<file path="src/rtl/adder_18_sync_pkg.sv">
// adder_18_sync_pkg: shared widths and {a, b, cin} leaf bit-field positions
package adder_18_sync_pkg;
  localparam int ADD18_W     = 3;
  localparam int ADD18_SUM_W = 4;
  localparam int ADD18_A_MSB = 6;
  localparam int ADD18_A_LSB = 4;
  localparam int ADD18_B_MSB = 3;
  localparam int ADD18_B_LSB = 1;
  localparam int ADD18_CIN   = 0;
endpackage

</file>
<file path="src/rtl/adder_18_fa.sv">
// adder_18_fa: 1-bit full adder; a, b, ci in -> s, co out
module adder_18_fa (
  input  logic a,
  input  logic b,
  input  logic ci,
  output logic s,
  output logic co
);
  assign s  = a ^ b ^ ci;
  assign co = (a & b) | (ci & (a ^ b));
endmodule

</file>
<file path="src/rtl/adder_18_sync.sv">
// adder_18_sync: registered a+b+cin ripple adder; clk, rst_n, in_valid, a, b, cin in -> sum, out_valid out
module adder_18_sync
  import adder_18_sync_pkg::*;
#(
  parameter int WIDTH = ADD18_W
) (
  input  logic             clk,
  input  logic             rst_n,
  input  logic             in_valid,
  input  logic [WIDTH-1:0] a,
  input  logic [WIDTH-1:0] b,
  input  logic             cin,
  output logic [WIDTH:0]   sum,
  output logic             out_valid
);
  logic [WIDTH:0]   w_c;
  logic [WIDTH-1:0] w_p;
  logic [WIDTH:0]   r_sum;
  logic             r_valid;
  assign w_c[0] = cin;
  for (genvar i = 0; i < WIDTH; i++) begin : g_fa
    adder_18_fa u_fa (.a(a[i]), .b(b[i]), .ci(w_c[i]), .s(w_p[i]), .co(w_c[i+1]));
  end
  always_ff @(posedge clk) begin
    if (!rst_n) begin
      r_sum   <= '0;
      r_valid <= 1'b0;
    end else begin
      r_valid <= in_valid;
      if (in_valid) r_sum <= {w_c[WIDTH], w_p};
    end
  end
  assign sum       = r_sum;
  assign out_valid = r_valid;
endmodule

</file>
<file path="config.mk">
export PLATFORM = asap7
export DESIGN_NAME = adder_18_sync
export DESIGN_NICKNAME = d
export VERILOG_FILES = /design/src/rtl/adder_18_sync_pkg.sv /design/src/rtl/adder_18_fa.sv /design/src/rtl/adder_18_sync.sv
export SDC_FILE = /design/constraint.sdc
export NUM_CORES = 1
export LEC_CHECK = 0
export ABC_AREA = 1
export BUFFER_PORTS_ARGS = -buffer_cell BUFx4_ASAP7_75t_R
export CELL_PAD_IN_SITES_DETAIL_PLACEMENT = 0
export CELL_PAD_IN_SITES_GLOBAL_PLACEMENT = 1
export CORE_AREA = 0.8 0.8 4.9 5.1
export CORNER = WC
export CTS_CLUSTER_DIAMETER = 20
export CTS_CLUSTER_SIZE = 12
export DETAILED_ROUTE_END_ITERATION = 12
export DIE_AREA = 0 0 5.7 5.9
export HOLD_SLACK_MARGIN = 10.0
export PLACE_DENSITY = 0.72
export SYNTH_ARGS = -nofsm -noshare
export SYNTH_HDL_FRONTEND = slang
export SYNTH_SLANG_ARGS = --single-unit
</file>
<file path="constraint.sdc">
# times in ps, capacitances in fF
create_clock -name clk -period 360 [get_ports clk]
set_input_delay 36 -clock clk [delete_from_list [all_inputs] [get_ports clk]]
set_output_delay 36 -clock clk [all_outputs]
set_load 1 [all_outputs]
</file>
**Yosys cells after proc, flatten, opt, wreduce, memory -nomap -nowiden**

Index checks and enable logic that the tools add are counted.

- Flip-flop bits (word level): 5
- Input port bits: 10
- Output and inout bits: 5
- Logic and storage cells: 17

- Bitwise operators: 15

Operators with widths:

| kind | number |
|---|---|
| 1-bit bitwise AND | 6 |
| 1-bit XOR | 6 |
| 1-bit bitwise OR | 3 |

**Depth between registers and ports, before layout**

Gate-level depths: netlist (run 1).

- Depth in word-level cells: 7
- Depth in mapped cells: 7
- Gate-level depth less buffers: 7

**By module**

Synthesis (run 1) repeated with hierarchy kept, for this count alone.

- Cells, all modules: 35
- Area total of the unflattened synthesis: 4.753 sq um

Modules (own cells, without submodules):

| module | times used | cells each | area each (sq um) | seq. area each (sq um) |
|---|---|---|---|---|
| adder_18_sync | 1 | 26 | 3.703 | 1.458 |
| adder_18_fa | 3 | 3 | 0.350 | 0.000 |

**Worst setup path after synthesis (run 1)**

OpenSTA, ideal clock, no wires.

- Path type: input to register
- From: in b[0]
- To: reg r_sum[2] (netlist: sum[2])
- Library setup time: 29.3 ps
- Data arrival time: 268.4 ps
- Data required time: 330.7 ps
- Slack: 62.3 ps
- Stages: 7
- Path buffers: 0
- Cell sequence: FAx1 INVx1 FAx1 INVx1 FAx1 AND2x4 NOR2x2

- Longest elaborated chain between the ends: 6
- Elaborated cells on any way between the ends: 7
- Classes of those cells: 7 x bitwise

RTL lines:

| what | line | RTL |
|---|---|---|
| start: declaration | adder_18_sync.sv:11 | `input logic [WIDTH-1:0] b,` |
| 1-bit XOR | adder_18_fa.sv:10 | `assign co = (a & b) \| (ci & (a ^ b));` |
| 1-bit bitwise AND | adder_18_fa.sv:10 |  |
| 1-bit bitwise OR (*) | adder_18_fa.sv:10 |  |
| 1-bit bitwise AND (*) | adder_18_fa.sv:10 |  |
| 1-bit bitwise OR (*) | adder_18_fa.sv:10 |  |
| 1-bit XOR (*) | adder_18_fa.sv:9 | `assign s = a ^ b ^ ci;` |
| end signal: assignment | adder_18_sync.sv:30 | `if (in_valid) r_sum <= {w_c[WIDTH], w_p};` |
| end: declaration | adder_18_sync.sv:18 | `logic [WIDTH:0] r_sum;` |

Mark *: on every way between the ends. The rest lies on a longest branch, timed or not.
A chain may end at the register's enable or synchronous reset.

**Worst setup path in the final report (run 1)**

Ends and elaborated chain as after synthesis.

==> results of run 1 <==
-- through the flow --
| step | cell area (sq um) | worst slack [ps] |
|---|---|---|
| 3_3_place_gp | 6.46 | 5.24 |
| 5_1_grt | 6.75 | 53.9 |
| 3_5_place_dp | 6.46 | 6.39 |
| 4_1_cts | 6.75 | 67.6 |
| 6_report | 6.75 | 69.5 |
| 2_1_floorplan | 4.51 | 62.3 |
-- flip-flops by register name (all words and copies together) (netlist names) --
register / cells
sum: 4
out_valid: 1
-- critical path: cells and delay by family --
kind | cells | cell delay (ps)
buffers and inverters | 3 | 90
adders and majority gates | 3 | 139
and+or+nand+nor | 2 | 56
-- cell families after synthesis --
family                     Yosys count  share of synthesized area (%)
AOI/OAI and AO/OA                    4                           10.4
buffers and inverters                9                           15.9
and+or+nand+nor                      9                           27.8
DFF                                  5                           32.4
adders and majority gates            3                           13.6
-- placed cells by master (no fill, tap or decap) --
master	Yosys	routed
AND2x2	1	1
INVx1	3	3
BUFx4	0	14
FAx1	3	3
BUFx2	0	4
AND2x4	4	4
INVx2	4	4
DFFHQNx1	5	5
OAI21x1	4	4
NOR2x2	4	4
-- layout make-up --
type	count	area, sq um	share of cell area (%)
well taps	30	0.875	13.0
inverters	7	0.365	5.40
repair buffers	14	1.43	21.2
clock buffers	4	0.292	4.32
multi-input cells	16	2.33	34.6
flip-flops and latches	5	1.46	21.6
-- metal layers --
layer	vias to the layer above	wire (um)	GRT usage, %
M7	-	0	0
M6	0	0	0
M5	0	7	3.55
M4	10	6	1.23
M3	18	21	4.44
M2	109	16	3.35
M1	111	-	-
-- how the worst min path moves through the flow --
stage | startpoint | to | slack, ps | cells past startpoint
floorplan | in_valid | out_valid | 73 | 2
global placement | rst_n | sum[3] | 89 | 3
detailed placement | rst_n | sum[0] | 89 | 3
CTS | rst_n | sum[0] | 31 | 3
global route | rst_n | sum[0] | 30 | 3
finish | rst_n | sum[3] | 31 | 3
-- power by group --
group / total (mW) / internal (mW) / switching (mW) / leakage, nW
Clock: 0.0136 / 0.00864 / 0.00498 / 3.77
Sequential: 0.0147 / 0.0143 / 0.000454 / 14.3
Combinational: 0.0125 / 0.00718 / 0.00530 / 60.2
Total: 0.0409 / 0.0301 / 0.0107 / 78.2
==> impl_results.md, run 1 <==
* Count leader, synth: DFFHQNx1
* YS warnings at 1
* Final setup fails at 0
* Yosys top cell area share at 32.4%
* Setup crit start kind: input port
* Fillcell total at 99
* Total Wirelength at 52 um
* CTS Buf Count at 3
* Post-CTS Setup Bufs at 0
* Synth cell types at 10
* FF-to-FF Start: sum[1]
* Worst Setup EP: sum[2]
* Final period util at 80.7%
* Final Core Density at 41.2%
* Largest net degree at the start of global routing at 10
* Power density cells at 6060 nW/um^2
* Min cycle time layout at 290 ps
* Syn avg cell area at 0.150 sq um
* CTS tree: done
* Worst Skew at 0 ps
* Hold Crit Class: in2reg
* Fin. Hold Viols at 0
* Synth area leaders: DFFHQNx1 (32%), FAx1 (14%), AND2x4 (13%), NOR2x2 (13%), OAI21x1 (10%)
* Crit. Startpoint: b[0]
* Predominant post-synthesis flop cell: DFFHQNx1
* Total grt overflow at 0
* Data arrival, critical path at 322 ps
* Resized cells post-CTS at 0
* Post-synthesis register bit count at 5
* Layout area overhead at 49.8%
* Cell area after synthesis at 4.51 sq um
* Syn Inst Count at 30
* Clock sink count at 5
* Cells after DPL at 72
* R2R Path End: sum[1]
* Share of cells above drive strength 1 at 67.4%
* Slew Limit Fails at 0
* Outcome: completed
* Vias per cell at 3.26
* Setup TNS at 0 ps
* Core area at 16.4 sq um
* Crit-path max FO at 1
* Critical Path Sink Type: flip-flop
* Antenna diodes at 0
* Max-slew headroom at 78.4%
* Leakage at 78.2 nW
* Drt pass-1 iters at 2
* Vertical die dimension at 5.90 um
* Port Buffers at 14
* Ys async rst share at 0%
* Cells on worst reg2reg path at 3
* Post-DRT Antenna Nets at 0
* Slew @ Worst Pin at 69.0 ps
* GR Util All Layers at 2.47%
* Worst-path clk slew at 18 ps
* First-pass GRT wire length at 102 um
* Post-synthesis sequential area ratio at 32.4%
* Slowest cell on crit path: FAx1
* Worst Hold Margin at 31.3 ps
* Hold_buf cts at 0
* Most Frequent Cell on Critical Path: FAx1
* Final non-filler cell total at 76
* Post-synthesis net count at 43
* Initial core utilization at 27.5%
* Die ar. at 33.6 sq um
* Total power at 40.9 uW
* I/O pins at 15
* Clock Path Buffers at 2
* RSZ-0062 raised after global routing: no
* Residual DRC at 0
* Worst Path Required at 391 ps
* CP Class: in2reg
* R2R Setup Slk at 210 ps
* Vias in the first global route at 296
* Std-Cell Rows at 15
* Top cells by count, synth: DFFHQNx1 (5), AND2x4 (4), INVx2 (4), NOR2x2 (4), OAI21x1 (4)
* Max VDD drop at 0.00144 V
* FMAX at 3440 MHz
* Clk root buf: BUFx2
* Routed len/inst at 0.684 um
* Max stage delay on crit path at 72 ps
* HPWL Detailed at 52.4 um
* Crit path cell chain: BUFx4, FAx1, INVx1, FAx1, INVx1, FAx1, AND2x4, NOR2x2
* H-tree Lvls at 1
* Layout Nets at 60
* RePlAce Congestion at 0.458
* Max-cap violations at 0
* Iteration-0 DRC Markers at 4
* Chip width at 5.70 um
* Biggest area consumer among synthesized cells: DFFHQNx1
* Clock Latency Late Sink at 51 ps
* Routed via count at 248
Note: power is estimated with default switching activity, not from simulation.
==> inputs of run 2 (changes only) <==
--- a/config.mk
+++ b/config.mk
@@ -16,7 +16,7 @@
 export DETAILED_ROUTE_END_ITERATION = 12
 export DIE_AREA = 0 0 5.7 5.9
 export HOLD_SLACK_MARGIN = 10.0
-export PLACE_DENSITY = 0.72
+export PLACE_DENSITY = 0.74
 export SYNTH_ARGS = -nofsm -noshare
 export SYNTH_HDL_FRONTEND = slang
 export SYNTH_SLANG_ARGS = --single-unit
==> constraint.sdc (replaced) <==
# times in ps, capacitances in fF
create_clock -name clk -period 242 [get_ports clk]
set_input_delay 24.2 -clock clk [delete_from_list [all_inputs] [get_ports clk]]
set_output_delay 24.2 -clock clk [all_outputs]
set_load 1 [all_outputs]
==> impl_results.md, run 2 (synthesis results as in run 1) <==
* Outcome: finished with violations
* Failing checks: negative setup slack
* Total grt overflow at 0 (unchanged)
* Worst Path Required at 274 ps (-117 ps)
* Critical Path Sink Type: flip-flop
* Worst Skew at 0 ps (unchanged)
* CTS Buf Count at 3 (unchanged)
* Routed len/inst at 0.750 um (+9.6%)
* Vias per cell at 3.59 (+10%)
* Max stage delay on crit path at 73 ps (about the same)
* Drt pass-1 iters at 1 (-1)
* Worst-path clk slew at 19 ps (about the same)
* Post-CTS Setup Bufs at 0 (unchanged)
* Chip width at 5.70 um (unchanged)
* Slew Limit Fails at 0 (unchanged)
* Final period util at 108%
* Fillcell total at 82 (-17%)
* Largest register FFs at 4 (unchanged)
* Clock Latency Late Sink at 51 ps (about the same)
* Largest net degree at the start of global routing at 10 (unchanged)
* Crit-path max FO at 1 (unchanged)
* HPWL Detailed at 53.7 um (+2.5%)
* Port Buffers at 14 (unchanged)
* First-pass GRT wire length at 112 um (+9.8%)
* FMAX at 3810 MHz
* Cells after DPL at 72 (unchanged)
* Clock Path Buffers at 2 (unchanged)
* Setup crit start kind: input port
* Final setup fails at 1 (+1)
* Most Frequent Cell on Critical Path: FAx1
* Final non-filler cell total at 76 (unchanged)
* GR Util All Layers at 2.83% (+0.35 points)
* PnR worst setup slack at -20.2 ps (-89.7 ps)
* Clock sink count at 5 (unchanged)
* Antenna diodes at 0 (unchanged)
* RSZ-0062 raised after global routing: yes
* H-tree Lvls at 1 (unchanged)
* Core area at 16.4 sq um (unchanged)
* Hold_buf cts at 0 (unchanged)
* Leakage at 87.4 nW (+12%)
* Fin. Hold Viols at 0 (unchanged)
* Commonest cells after routing, fill and taps aside: BUFx4 (11), DFFHQNx1 (5)
* Layout area overhead at 57.9%
* Slew @ Worst Pin at 68.3 ps (-0.699 ps)
* Most common cell after layout, fill and taps aside: BUFx4
* Power density cells at 8770 nW/um^2 (+45%)
* Data arrival, critical path at 294 ps (-27 ps)
* Layout Nets at 60 (unchanged)
* Share of cells above drive strength 1 at 67.4% (unchanged)
* Crit path cell chain: BUFx12f, FAx1, INVx1, FAx1, INVx1, FAx1, AND2x4, NOR2x2
* Max VDD drop at 0.00154 V (+6.8%)
* Initial core utilization at 27.5% (unchanged)
* WP buf/inv at 3 (unchanged)
* Slowest cell on crit path: FAx1
* Iteration-0 DRC Markers at 0 (-4)
* CP delay by family, top: adder cells
* Min cycle time layout at 262 ps
* Final Core Density at 43.4% (+2.2 points)
* Post-DRT Antenna Nets at 0 (unchanged)
* CP Class: in2reg
* Std-Cell Rows at 15 (unchanged)
* Vertical die dimension at 5.90 um (unchanged)
* Routed via count at 273 (+10%)
* CTS tree: done
* Total Wirelength at 57 um (+9.6%)
* Residual DRC at 0 (unchanged)
* Vias in the first global route at 311 (+5.1%)
* I/O pins at 15 (unchanged)
* Max-slew headroom at 78.7% (+0.22 points)
* Clk root buf: BUFx2
* RePlAce Congestion at 0.458 (unchanged)
* Die ar. at 33.6 sq um (unchanged)
* Max-cap violations at 0 (unchanged)
* Hold Crit Class: in2reg
-- run 2: cell count changes in the layout (fill, tap and decap cells not counted) --
cell	previous run	this run
BUFx4	14	11
BUFx12f	0	2
BUFx6f	0	1
-- run 2: per-stage QoR --
step	cell area (sq um)	setup TNS (ps)	hold slack [ps]	power (mW)	worst slack (ps)
2_1_floorplan	4.51	-43.9	61.5	0.0355	-43.9
3_3_place_gp	6.46	-180	76.5	0.0412	-99.0
3_5_place_dp	6.46	-184	76.8	0.0413	-101
4_1_cts	6.97	-31.4	18.1	0.0625	-31.4
5_1_grt	7.12	-37.1	17.0	0.0652	-37.1
6_report	7.12	-20.2	18.7	0.0624	-20.2
-- run 2: worst reg2reg max path: cells and delay by family, from the launching register on --
kind / cells / stage delay (ps)
and+or+nand+nor: 1 / 15
DFF: 1 / 79
buffers and inverters: 1 / 19
AOI/OAI and AO/OA: 1 / 21
-- run 2: layer usage --
layer / routed length, um / GRT usage (%) / vias up
M6: 0 / 0 / 0
M3: 30 / 5.13 / 18
M1: - / - / 110
M5: 8 / 3.94 / 0
M2: 12 / 3.91 / 131
M7: 0 / 0 / -
M4: 5 / 1.35 / 14
-- run 2: layout make-up --
type | instances | area [sq um] | area share [%]
clock buffer | 4 | 0.292 | 4.10
inverter | 7 | 0.365 | 5.12
multi-input combinational | 16 | 2.33 | 32.8
sequential | 5 | 1.46 | 20.5
tap | 30 | 0.875 | 12.3
timing repair buffer | 14 | 1.79 | 25.2
-- run 2: path summary, 6_finish.rpt --
kind,endpoint,from,depth (start not counted),slack (ps)
worst max-delay path,sum[2],b[0],8,-20
worst min-delay path,sum[2],rst_n,3,19
worst max register to register,sum[0],sum[0],3,91
worst min register to register,sum[1],sum[1],3,99
-- run 2: repair_timing --
item / CTS / global route
endpoints found under the setup margin: 1 / 1
resized for setup: 6 / 2
cloned: 0 / 0
pin swaps: 4 / 4
-- run 2: power by group --
group / internal (mW) / switching [mW] / total, mW
sequential: 0.0212 / 0.000679 / 0.0219
combinational: 0.0120 / 0.00794 / 0.0200
clock: 0.0129 / 0.00762 / 0.0205
total: 0.0460 / 0.0162 / 0.0624
==> inputs of run 3 (changes only) <==
--- a/config.mk
+++ b/config.mk
@@ -15,6 +15,7 @@
 export CTS_CLUSTER_SIZE = 12
 export DETAILED_ROUTE_END_ITERATION = 12
 export DIE_AREA = 0 0 5.7 5.9
+export GPL_TIMING_DRIVEN = 0
 export HOLD_SLACK_MARGIN = 10.0
 export PLACE_DENSITY = 0.74
 export SYNTH_ARGS = -nofsm -noshare
==> impl_results.md, run 3 (synthesis results as in run 1) <==
* CP Class: in2reg
* Iteration-0 DRC Markers at 0 (unchanged)
* Routed via count at 283 (+3.7%)
* Die ar. at 33.6 sq um (unchanged)
* Post-CTS Setup Bufs at 0 (unchanged)
* Largest register FFs at 4 (unchanged)
* Crit-path max FO at 1 (unchanged)
* HPWL Detailed at 55.3 um (+3.0%)
* Leakage at 94.0 nW (+7.5%)
* FMAX at 3920 MHz (+2.9%)
* Total Wirelength at 62 um (+8.8%)
* Clock Path Buffers at 2 (unchanged)
* Data arrival, critical path at 287 ps (-7 ps)
* H-tree Lvls at 1 (unchanged)
* Outcome: finished with violations
* Total grt overflow at 0 (unchanged)
* Port Buffers at 12 (-2)
* Internal power at 47.1 uW (+2.4%)
* Total power at 63.5 uW (+1.8%)
* Slew Limit Fails at 0 (unchanged)
* Fin. Hold Viols at 0 (unchanged)
* Antenna diodes at 0 (unchanged)
* FF-to-FF Start: sum[2]
* Commonest cells after routing, fill and taps aside: BUFx4 (9), BUFx2 (7), DFFHQNx1 (5)
* Core area at 16.4 sq um (unchanged)
* RePlAce Congestion at 0.458 (unchanged)
* CTS tree: done
* Critical Path Sink Type: flip-flop
* Crit. Startpoint: b[0]
* CTS Buf Count at 3 (unchanged)
* Final setup fails at 1 (unchanged)
* RSZ-0062 raised after global routing: yes
* Worst-path clk slew at 18 ps (about the same)
* Switching Share at 25.6% (-0.43 points)
* Max-cap violations at 0 (unchanged)
* Max-slew headroom at 76.8% (-1.8 points)
* Slew @ Worst Pin at 74.2 ps (+5.92 ps)
* Setup crit start kind: input port
* Max VDD drop at 0.00174 V (+13%)
* Failing checks: negative setup slack
* Most common cell after layout, fill and taps aside: BUFx4
* Worst Path Required at 274 ps (about the same)
* Register area at 1.46 sq um (unchanged)
* Layout Nets at 63 (+5.0%)
* Worst Hold Margin at 35.2 ps (+16.5 ps)
* GR Util All Layers at 2.91% (+0.084 points)
* Vertical die dimension at 5.90 um (unchanged)
* Setup TNS at -12.9 ps (+7.32 ps)
* Cells on worst reg2reg path at 4 (+1)
* Hold Crit Class: in2reg
* Sw Pwr at 16.3 uW (+0.14%)
* Std-Cell Rows at 15 (unchanged)
* Drt pass-1 iters at 1 (unchanged)
* Worst Setup EP: sum[2]
* Chip width at 5.70 um (unchanged)
* R2R Setup Slk at 66 ps (-25 ps)
* Multi-input logic area at 2.33 sq um (unchanged)
* Power density cells at 8490 nW/um^2 (-3.2%)
* Clock sink count at 5 (unchanged)
* Final period util at 105% (-3.0 points)
* I/O pins at 15 (unchanged)
* Clock power frac at 31.7% (-1.1 points)
* Residual DRC at 0 (unchanged)
* Clock Latency Late Sink at 51 ps (about the same)
* Worst Skew at 0 ps (unchanged)
* Layout area overhead at 66.0%
* Share of cells above drive strength 1 at 69.4% (+2.0 points)
* R2R Path End: sum[2]
* Sequential power share at 34.6% (-0.5 points)
* Initial core utilization at 27.5% (unchanged)
* Pre-CTS WS at -101 ps (-0.759 ps)
* Comb power frac at 33.7% (+1.7 points)
* Largest net degree at the start of global routing at 10 (unchanged)
* Vias in the first global route at 336 (+8.0%)
* First-pass GRT wire length at 115 um (+2.7%)
* Routed len/inst at 0.785 um (+4.6%)
* Vias per cell at 3.58 (-0.27%)
* Post-DRT Antenna Nets at 0 (unchanged)
* PnR worst setup slack at -12.9 ps (+7.32 ps)
* Min cycle time layout at 255 ps (-7.32 ps)
* Fillcell total at 97 (+18%)
* Final Core Density at 45.6% (+2.2 points)
* Clk root buf: BUFx2
run 3: final cells by class:
cell class	instances	area share [%]
Timing Repair Buffer	15	24.2
Multi-Input combinational cell	16	31.2
Sequential cell	5	19.5
Inverter	7	4.87
Buffer	2	4.68
Tap cell	30	11.7
Clock buffer	4	3.90
run 3: worst max-delay path: stages:
cell and delay (ps):
BUFx12f 20, FAx1 32, INVx1 26, FAx1 33, INVx1 27, FAx1 70, AND2x4 42, NOR2x2 12
run 3: worst min path at each step:
stage / start / end / slack [ps] / cells after the start
2_1_floorplan: in_valid / out_valid / 62 / 2
3_3_place_gp: in_valid / out_valid / 63 / 2
5_1_grt: rst_n / sum[3] / 36 / 4
3_5_place_dp: in_valid / out_valid / 64 / 2
4_1_cts: rst_n / sum[3] / 34 / 4
6_report: rst_n / sum[0] / 35 / 4
run 3: per-stage QoR:
stage / cell area (sq um) / std cells
floorplan: 4.51 / 30
global placement: 6.60 / 72
detailed placement: 6.60 / 72
CTS: 7.33 / 79
global route: 7.48 / 79
finish: 7.48 / 79
run 3: repair_timing:
action	4_1_cts	5_1_grt
hold buffers	3	0
pin swaps	4	5
hold endpoints to repair	5	0
resized for setup	6	2
endpoints found under the setup margin	1	1
run 3: metal layers:
| layer | wire (um) | GRT usage, % | up-vias | part of all wire, % |
|---|---|---|---|---|
| M7 | 0 | 0 | - | 0 |
| M6 | 0 | 0 | 0 | 0 |
| M5 | 10 | 4.73 | 0 | 16 |
| M4 | 4 | 0.493 | 14 | 6.5 |
| M3 | 34 | 5.42 | 18 | 55 |
| M2 | 12 | 4.10 | 135 | 19 |
| M1 | - | - | 116 | - |
run 3: power groups by stage:
stage / Clock, mW / Sequential, mW / Combinational, mW
after CTS: 0.0205 / 0.0220 / 0.0211
after detailed placement: 0 / 0.0224 / 0.0195
after global placement: 0 / 0.0224 / 0.0194
after global routing: 0.0215 / 0.0220 / 0.0225
after floorplan: 0 / 0.0224 / 0.0131
final: 0.0201 / 0.0220 / 0.0214
